**config.mk**
```make
export PLATFORM = asap7
export DESIGN_NAME = cic_comp_fir
export DESIGN_NICKNAME = d
export VERILOG_FILES = /design/src/rtl/cic_comp_fir_pkg.sv /design/src/rtl/cic_comp_fir_rom.sv /design/src/rtl/cic_comp_fir.sv
export SDC_FILE = /design/constraint.sdc
export NUM_CORES = 2
export LEC_CHECK = 0
export ABC_AREA = 1
export BUFFER_PORTS_ARGS = -buffer_cell BUFx3_ASAP7_75t_R
export CAP_MARGIN = 30
export CORE_MARGIN = 0.75
export CORE_UTILIZATION = 30
export CORNER = BC
export DETAILED_ROUTE_END_ITERATION = 16
export GPL_ROUTABILITY_DRIVEN = 1
export PLACE_DENSITY = 0.5
export SETUP_SLACK_MARGIN = 50.0
export SLEW_MARGIN = 20
export SYNTH_ARGS = -nofsm -noshare
export SYNTH_HDL_FRONTEND = slang
export SYNTH_SLANG_ARGS = --single-unit
```
**constraint.sdc**
```tcl
# times in ps, capacitances in fF
create_clock -name clock -period 670 [get_ports clock]
set_clock_uncertainty 5 [all_clocks]
set_input_delay 100.5 -clock clock [delete_from_list [all_inputs] [get_ports clock]]
set_output_delay 100.5 -clock clock [all_outputs]
set_load 2 [all_outputs]
```
**src/rtl/cic_comp_fir_pkg.sv**
```systemverilog
// Shared widths, state encoding and clog2 helper for the CIC compensation FIR.
// Default widths match the upstream CIC so both instantiations agree.
package cic_comp_fir_pkg;

    localparam int CF_IN_WIDTH   = 24;
    localparam int CF_OUT_WIDTH  = 24;
    localparam int CF_COEF_WIDTH = 18;

    typedef enum logic [1:0] {
        CF_CLEAR = 2'd0,
        CF_IDLE  = 2'd1,
        CF_MAC   = 2'd2,
        CF_ROUND = 2'd3
    } cf_state_e;

    function automatic int cf_clog2(input int value);
        int r;
        r = 0;
        while ((1 << r) < value) r++;
        return r;
    endfunction

endpackage

```
**src/rtl/cic_comp_fir_rom.sv**
```systemverilog
// Coefficient ROM, NTAPS x COEF_WIDTH, one-cycle registered read.
// Coefficients arrive packed in COEF_INIT, tap i at bits [i*COEF_WIDTH +: COEF_WIDTH].
module cic_comp_fir_rom
    import cic_comp_fir_pkg::*;
#(
    parameter int                            NTAPS      = 32,
    parameter int                            COEF_WIDTH = 18,
    parameter logic [NTAPS*COEF_WIDTH-1:0]   COEF_INIT  = '0,
    localparam int                           AW         = cf_clog2(NTAPS)
) (
    input  logic                         clk_i,
    input  logic [AW-1:0]                addr_i,
    output logic signed [COEF_WIDTH-1:0] data_o
);

    logic signed [COEF_WIDTH-1:0] rom [2**AW];
    logic signed [COEF_WIDTH-1:0] data_q;

    for (genvar i = 0; i < 2**AW; i++) begin : g_rom
        if (i < NTAPS) begin : g_tap
            assign rom[i] = COEF_INIT[i*COEF_WIDTH +: COEF_WIDTH];
        end else begin : g_pad
            assign rom[i] = '0;
        end
    end

    always_ff @(posedge clk_i) begin
        data_q <= rom[addr_i];
    end

    assign data_o = data_q;

endmodule

```
**src/rtl/cic_comp_fir.sv**
```systemverilog
// Serial-MAC CIC droop compensation FIR with optional decimate-by-2; out_strobe at trigger+NTAPS+3.
// No backpressure: ready only drops during post-reset clear; CIC_COMP_FIR_SAT_EN selects clamp vs wrap.
module cic_comp_fir
    import cic_comp_fir_pkg::*;
#(
    parameter int IN_WIDTH   = CF_IN_WIDTH,
    parameter int OUT_WIDTH  = CF_OUT_WIDTH,
    parameter int COEF_WIDTH = CF_COEF_WIDTH,
    parameter int NTAPS      = 32,
    parameter int DECIM      = 2,
    parameter logic [NTAPS*COEF_WIDTH-1:0] COEF_INIT =
        {{(NTAPS*COEF_WIDTH-COEF_WIDTH+1){1'b0}}, {(COEF_WIDTH-1){1'b1}}}
) (
    input  logic                        clock,
    input  logic                        reset,
    input  logic                        in_strobe,
    input  logic signed [IN_WIDTH-1:0]  in_data,
    output logic                        ready,
    output logic                        out_strobe,
    output logic signed [OUT_WIDTH-1:0] out_data,
    output logic                        busy,
    output logic                        overrun
);

    localparam int TAP_AW    = cf_clog2(NTAPS);
    localparam int ACC_WIDTH = IN_WIDTH + COEF_WIDTH + TAP_AW;
    localparam int BUF_AW    = cf_clog2(2 * NTAPS);
    localparam int BUF_DEPTH = 2**BUF_AW;
    localparam int SH        = ACC_WIDTH - TAP_AW - 1 - OUT_WIDTH;
    localparam int RW        = ACC_WIDTH - SH;

    cf_state_e                     state_q, state_d;
    logic [BUF_AW-1:0]             wr_ptr_q, wr_ptr_d;
    logic [BUF_AW-1:0]             base_q, base_d;
    logic [BUF_AW-1:0]             cnt_q, cnt_d;
    logic                          phase_q, phase_d;
    logic signed [ACC_WIDTH-1:0]   acc_q, acc_d;
    logic signed [OUT_WIDTH-1:0]   out_data_q, out_data_d;
    logic                          out_strobe_q, out_strobe_d;
    logic                          overrun_q, overrun_d;

    logic signed [IN_WIDTH-1:0]    smp_mem [BUF_DEPTH];
    logic signed [IN_WIDTH-1:0]    rd_q;
    logic signed [COEF_WIDTH-1:0]  coef_q;
    logic signed [IN_WIDTH+COEF_WIDTH-1:0] prod;
    logic                          mem_we;
    logic [BUF_AW-1:0]             mem_wa;
    logic signed [IN_WIDTH-1:0]    mem_wd;
    logic [BUF_AW-1:0]             rd_addr;
    logic                          trigger;
    logic [RW-1:0]                 rnd_wide;
    logic signed [OUT_WIDTH-1:0]   rounded;
    logic                          unused_acc;

    assign ready   = (state_q != CF_CLEAR);
    assign busy    = (state_q == CF_MAC) || (state_q == CF_ROUND);
    assign trigger = in_strobe && ready && ((DECIM == 1) || phase_q);

    // Clearing owns the single write port until every buffer word is zero.
    assign mem_we  = !reset && (!ready || in_strobe);
    assign mem_wa  = ready ? wr_ptr_q : cnt_q;
    assign mem_wd  = ready ? in_data : '0;
    assign rd_addr = base_q - cnt_q;

    always_ff @(posedge clock) begin
        if (mem_we) smp_mem[mem_wa] <= mem_wd;
        rd_q <= smp_mem[rd_addr];
    end

    cic_comp_fir_rom #(
        .NTAPS      (NTAPS),
        .COEF_WIDTH (COEF_WIDTH),
        .COEF_INIT  (COEF_INIT)
    ) u_rom (
        .clk_i  (clock),
        .addr_i (cnt_q[TAP_AW-1:0]),
        .data_o (coef_q)
    );

    assign prod       = rd_q * coef_q;
    assign rnd_wide   = acc_q[ACC_WIDTH-1:SH] + RW'(acc_q[SH-1]);
    assign unused_acc = ^acc_q[SH-2:0];

`ifdef CIC_COMP_FIR_SAT_EN
    always_comb begin
        rounded = rnd_wide[OUT_WIDTH-1:0];
        if (!((&rnd_wide[RW-1:OUT_WIDTH-1]) || !(|rnd_wide[RW-1:OUT_WIDTH-1]))) begin
            rounded = rnd_wide[RW-1] ? {1'b1, {(OUT_WIDTH-1){1'b0}}}
                                     : {1'b0, {(OUT_WIDTH-1){1'b1}}};
        end
    end
`else
    logic unused_rnd;
    assign rounded    = rnd_wide[OUT_WIDTH-1:0];
    assign unused_rnd = ^rnd_wide[RW-1:OUT_WIDTH];
`endif

    always_comb begin
        state_d      = state_q;
        wr_ptr_d     = wr_ptr_q;
        base_d       = base_q;
        cnt_d        = cnt_q;
        phase_d      = phase_q;
        acc_d        = acc_q;
        out_data_d   = out_data_q;
        out_strobe_d = 1'b0;
        overrun_d    = overrun_q;

        if (ready && in_strobe) begin
            wr_ptr_d = wr_ptr_q + BUF_AW'(1);
            if (DECIM == 2) phase_d = ~phase_q;
        end
        if (trigger && busy) overrun_d = 1'b1;

        case (state_q)
            CF_CLEAR: begin
                cnt_d = cnt_q + BUF_AW'(1);
                if (cnt_q == BUF_AW'(BUF_DEPTH - 1)) begin
                    state_d = CF_IDLE;
                    cnt_d   = '0;
                end
            end
            CF_IDLE: begin
                if (trigger) begin
                    base_d  = wr_ptr_q;
                    acc_d   = '0;
                    cnt_d   = '0;
                    state_d = CF_MAC;
                end
            end
            CF_MAC: begin
                // Read data lags the address by one cycle, so tap cnt-1 lands now.
                cnt_d = cnt_q + BUF_AW'(1);
                if (cnt_q != '0) acc_d = acc_q + ACC_WIDTH'(prod);
                if (cnt_q == BUF_AW'(NTAPS)) state_d = CF_ROUND;
            end
            CF_ROUND: begin
                out_data_d   = rounded;
                out_strobe_d = 1'b1;
                state_d      = CF_IDLE;
            end
            default: state_d = CF_CLEAR;
        endcase
    end

    always_ff @(posedge clock) begin
        if (reset) begin
            state_q      <= CF_CLEAR;
            wr_ptr_q     <= '0;
            base_q       <= '0;
            cnt_q        <= '0;
            phase_q      <= 1'b0;
            acc_q        <= '0;
            out_data_q   <= '0;
            out_strobe_q <= 1'b0;
            overrun_q    <= 1'b0;
        end else begin
            state_q      <= state_d;
            wr_ptr_q     <= wr_ptr_d;
            base_q       <= base_d;
            cnt_q        <= cnt_d;
            phase_q      <= phase_d;
            acc_q        <= acc_d;
            out_data_q   <= out_data_d;
            out_strobe_q <= out_strobe_d;
            overrun_q    <= overrun_d;
        end
    end

    assign out_data   = out_data_q;
    assign out_strobe = out_strobe_q;
    assign overrun    = overrun_q;

endmodule

```
Yosys cells after proc, flatten, opt, wreduce, memory -nomap -nowiden
Memory sizes are Yosys's and may differ from the RTL's. A register that Yosys moved wholly into a read port is not among the register bits.
Cells that the tools add are included.
{"block": "totals", "ff_bits": 94, "latch_bits": 0, "ramBits": 1536, "rom_bits": 576, "inputBits": 27, "out_inout_bits": 28, "word_cells": 60, "n_memories": 2}
{"block": "classes", "add_sub_neg": 5, "n_mul": 1, "div_mod_pow": 0, "n_lt_le_gt_ge": 0, "eq_ne": 9, "shifts": 0, "n_mux": 15, "bitwise_logic": 2, "reduce_logical": 17}
{"name": "smp_mem", "depth": 64, "word_bits": 24, "rd": 1, "rd_clocked_by_memory_dff": 1, "wr": 1, "line_no": "cic_comp_fir.sv:42", "rtl": "logic signed [IN_WIDTH-1:0] smp_mem [BUF_DEPTH];"}
{"name": "(no name shown)", "depth": 32, "word_bits": 18, "rd": 1, "rd_clocked_by_memory_dff": 1, "wr": 0, "line_no": "cic_comp_fir_rom.sv:28", "rtl": "data_q <= rom[addr_i];"}
{"cell": "2-to-1 mux 47 bit", "n": 2}
{"cell": "case mux 47 bit (2 select lines)", "n": 1}
{"cell": "adder 47 x 42 -> 47 bit", "n": 1}
{"cell": "multiplier 24 x 18 -> 42 bit", "n": 1}
{"cell": "adder 24 x 1 -> 24 bit", "n": 1}
{"cell": "2-to-1 mux 24 bit", "n": 1}
{"cell": "2-to-1 mux 6 bit", "n": 3}
{"cell": "case mux 6 bit (3 select lines)", "n": 1}
{"cell": "adder 6 x 1 -> 6 bit (second input constant)", "n": 2}
{"cell": "equality test 6 bit (second input constant)", "n": 2}
{"cell": "case mux 2 bit (4 select lines)", "n": 1}
{"cell": "2-to-1 mux 2 bit", "n": 3}
{"cell": "inverter 5 -> 6 bit", "n": 1}
{"cell": "AND reduction 3 bit", "n": 2}
{"cell": "nonzero test 6 bit", "n": 1}
{"cell": "subtractor 6 bit", "n": 1}
{"cell": "equality test 2 bit (second input constant)", "n": 2}
{"cell": "logical AND 1 bit", "n": 4}
{"cell": "inequality test 2 x 1 -> 1 bit (second input constant)", "n": 2}
{"cell": "inequality test 2 bit (second input constant)", "n": 2}
{"cell": "AND reduction 2 bit", "n": 2}
{"cell": "nonzero test 2 bit", "n": 2}
{"cell": "2-to-1 mux 1 bit", "n": 3}
{"cell": "nonzero test 3 bit", "n": 1}
{"cell": "5 further kinds", "n": 7}

Logic depth before layout (Yosys ltp)
{"block": "logic_depth", "word_depth": 6, "depth_mapped": 30, "mapped_depth_nobuf": 28}

Cells and area by module
Synthesis repeated with hierarchy kept, for this count alone.
{"block": "hier_totals", "hier_cells": 11047, "area_unflattened_um2": 1335.747}
{"module": "cic_comp_fir", "n_inst": 1, "cells_per_inst": 11022, "area_each_um2": 1333.735, "seq_area_each_um2": 480.557}
{"module": "cic_comp_fir_rom", "n_inst": 1, "cells_per_inst": 25, "area_each_um2": 2.012, "seq_area_each_um2": 0.292}

Worst setup path before layout
No wires, ideal clock.
{"block": "synth_timing", "path_type": "register to register", "start": "reg u_rom.data_q[15] (netlist: u_rom.data_o[15])", "end": "reg acc_q[31]", "setup_time_ps": 13.9, "arrival_ps": 657.4, "t_required_ps": 651.1, "path_slack_ps": -6.2, "stages_incl_launch_ff": 26, "n_path_buf": 3, "period_less_slack_ps": 676.2, "path_cell_list": "DFFHQNx1 BUFx6f BUFx3 BUFx2 NOR2x1 XNOR2x2 XOR2x2 INVx1 FAx1 XOR2x2 XOR2x2 FAx1 FAx1 INVx1 FAx1 XOR2x2 AND2x2 AND2x2 OAI21x1 AOI21x1 OAI21x1 OAI21x1 INVx2 NAND2x1 NAND2x1 AOI21x1"}
{"block": "synth_between", "elab_chain_len": 4}
{"element": "from (decl)", "line_no": "cic_comp_fir_rom.sv:17", "rtl": "logic signed [COEF_WIDTH-1:0] data_q;"}
{"element": "multiplier 24 x 18 -> 42 bit", "line_no": "cic_comp_fir.sv:80", "rtl": "assign prod = rd_q * coef_q;"}
{"element": "adder 47 x 42 -> 47 bit", "line_no": "cic_comp_fir.sv:134", "rtl": "if (cnt_q != '0) acc_d = acc_q + ACC_WIDTH'(prod);"}
{"element": "2-to-1 mux 47 bit", "line_no": "cic_comp_fir.sv:134"}
{"element": "case mux 47 bit (2 select lines)", "line_no": "cic_comp_fir.sv:115", "rtl": "case (state_q)"}
{"element": "to (signal assigned)", "line_no": "cic_comp_fir.sv:153", "rtl": "acc_q <= '0;"}
{"element": "to (signal assigned)", "line_no": "cic_comp_fir.sv:163", "rtl": "acc_q <= acc_d;"}
{"element": "to (decl)", "line_no": "cic_comp_fir.sv:37", "rtl": "logic signed [ACC_WIDTH-1:0] acc_q, acc_d;"}
Every way passes these cells. The select of a mux whose other input is x is not followed.
A chain may end at the register's enable or synchronous reset.

Worst setup path after layout
{"block": "layout_timing", "start": "reg u_rom.data_q[15] (netlist: u_rom.data_o[15])", "end": "reg acc_q[37]"}
The elaborated chain is that of the path after synthesis.

==> summary.md <==
| Metric | Value |
|---|---|
| Setup CP Type | register to register |
| Chip width | 65.7 microns |
| Area added between synthesis and finish | 4.13% |
| Post-Route WL | 33.1 mm |
| Seq/Total Area, Yosys | 38.9% |
| Post-synth top cells | AO21x1, NOR2x1, DFFHQNx1 |
| Bufs and invs on worst path | 7 |
| CTS buffer count | 97 |
| Initial detailed-routing violation count | 1,692 |
| Fin cells | 10,400 |
| Post-synthesis cell type count | 43 |
| Post-Syn Nets | 10,200 |
| Fin. Hold Viols | 0 |
| Critical path's slowest cell | FAx1 |
| Cells after Synth | 9,976 |
| Post-DP HPWL | 21.3 mm |
| Remaining Overflow, GRT | 0 |
| Longest Clk Path Bufs | 4 |
| DRC | 0 |
| First-pass GRT wire length | 47.3 mm |
| Crit share post-route | 92.3% |
| CP required | 748 ps |
| Vias | 84,000 |
| DRT Pass-1 Iters | 6 |
| #FFs+latches synth | 1,649 |
| Clock root buffer | BUFx16f |
| Startpoint type of the worst setup path | register |
| Final nets | 9,828 |
| Fill cells | 18,000 |
| Global Route Usage Sum | 8.84% |
| Max-cap viol count | 0 |
| # IOs | 55 |
| Core Area | 4110 sq um |
| CTS sink count | 1,649 |
| Die area | 4310 sq um |
| Status | finished clean |
| Fmax achieved | 1.62 GHz |
| Ys async rst share | 0% |
| RSZ-0062 raised after global routing | true |
| Pre-CTS setup slack | -0.817 ps |
| Count leader, synth | AO21x1 |
| Worst Hold Class | register to register |
| Starting Density | 30.1% |
| Worst path max stage delay | 45 ps |
| Minimum clock period | 618 ps |
| Slew Limit Fails | 0 |
| Largest net degree at the start of global routing | 105 |
| Fin util | 31.3% |
| Crit-path max FO | 14 |
| Via-to-Cell Ratio | 8.06 |
| Top_reg_cell synth | DFFHQNx1 |
| Height of the die | 65.7 microns |
| H-tree depth | 3 |
| Row cnt | 237 |
| DR WL/cell | 3.17 microns |
| # setup viols final | 0 |
| Area leader, netlist | DFFHQNx1 |
| # diodes | 0 |
| Number of global-route vias before repair | 74,400 |
| Cell Area, Synth | 1240 sq um |
| Element type at the critical path end | register |
| Share of layout cells above drive strength 1 | 16.0% |
| Slew HR | 22.9% |
| Measured slew at the worst slew-check pin | 247 ps |
| I/O Buffers | 54 |
| # placed instances | 10,100 |
| TritonCTS clock tree | done |
| Remaining antenna violation count after routing | 0 |
| Synth area leaders | DFFHQNx1, AO21x1, NOR2x1 |
| GPL Wtd Cong | 0.582 |
| Clk slew on worst S/H paths | 15 ps |
| Clk Latency, worst-skew pair | 105 ps |
| Final setup margin | 51.5 ps |
| Top cell type's share of synthesized area | 38.9% |
| Worst path arrival time | 697 ps |
| Syn. warnings | 1 |
| CP delay by family, top | adder cells |
| Average size of a mapped cell | 0.124 sq um |
## per-layer routing
layer,vias to the layer above,wire length [microns],track usage (%)
M7,-,0,0
M6,0,4,0
M5,4,394,0.805
M4,243,2190,1.52
M3,3490,16700,19.1
M2,48400,13700,21.1
M1,31800,-,-
## what timing repair did
action / in CTS / in global routing
hold buffers: 1 / 0
gates resized for setup: 5 / 15
pin swaps: 45 / 49
setup endpoints to repair: 26 / 24
endpoints found under the hold margin: 14 / 0
setup buffers: 66 / 43
## state kept, by name, indices dropped and copies added (netlist names)
name / cells
phase_q: 1
u_rom.data_o: 1
base_q: 6
out_strobe: 1
smp_mem: 1536
state_q: 2
overrun: 1
wr_ptr_q: 6
rd_q: 24
cnt_q: 6
acc_q: 41
out_data: 24
## path summary, 6_finish.rpt
path,cells past startpoint,slack (ps),end,startpoint
worst max-delay path,25,52,acc_q[37],u_rom.data_o[15]
worst min-delay path,1,32,base_q[2],base_q[2]
worst max register to register,25,52,acc_q[37],u_rom.data_o[15]
worst min register to register,1,32,base_q[2],base_q[2]
## cell usage in the layout (no fill, tap or decap), drive strengths merged
master / instances
OAI21: 128
AO221: 5
NOR2: 1744
CKINVDC: 5
NOR3: 3
AO22: 1
XOR2: 239
OR2: 7
FA: 166
AND5: 1
AND4: 1
AOI211: 2
OA211: 14
OR5: 1
OAI22: 12
AO21: 3322
DFFHQN: 1649
NAND2: 439
OA22: 17
AND3: 53
MAJ: 52
OR3: 7
AO32: 9
OA21: 344
BUF: 548
AOI21: 134
AOI221: 1
AND2: 219
AOI22: 1
INV: 525
XNOR2: 42
NAND3: 14
## cell families after synthesis
logic type	synth area share (%)
simple gates	17.8
buf+inv	6.80
flops	38.9
xor+xnor	3.65
compound gates	29.5
fa+ha+maj	3.30
## area by class of cell
type	count	area, sq um	share of cell area [%]
multi-input cells	6978	672	52.2
well taps	713	20.8	1.62
flip-flops and latches	1649	481	37.4
clock buffers	150	48.0	3.74
repair buffers	398	39.1	3.04
clock inverters	19	3.02	0.235
inverters	511	22.7	1.77
## stage by stage
step           TNS, ps  instance area, sq um  hold WS, ps
4_1_cts              0                  1280         9.64
5_1_grt              0                  1290         25.1
3_5_place_dp     -1.35                  1220         32.0
6_report             0                  1290         32.2
2_1_floorplan        0                  1240         30.1
3_3_place_gp    -0.234                  1220         30.8
## worst reg2reg max path: stages, from the launching register on
cell,delay (ps)
DFFHQNx1,44
BUFx6f,24
NOR2x2,28
XNOR2x2,32
XOR2x2,28
BUFx3,18
FAx1,37
BUFx3,18
XOR2x2,25
XOR2x2,26
FAx1,43
INVx1,20
FAx1,32
INVx1,14
FAx1,45
XOR2x2,38
AND2x2,19
AND2x2,15
INVx1,6
AOI21x1,18
OAI21x1,19
OAI21x1,17
INVx1,10
NAND2x1,10
NAND2x1,8
AOI21x1,9
Power is left out: the tool's default activity adds up to more than one toggle a clock period on the data nets, which glitch-free logic cannot reach.
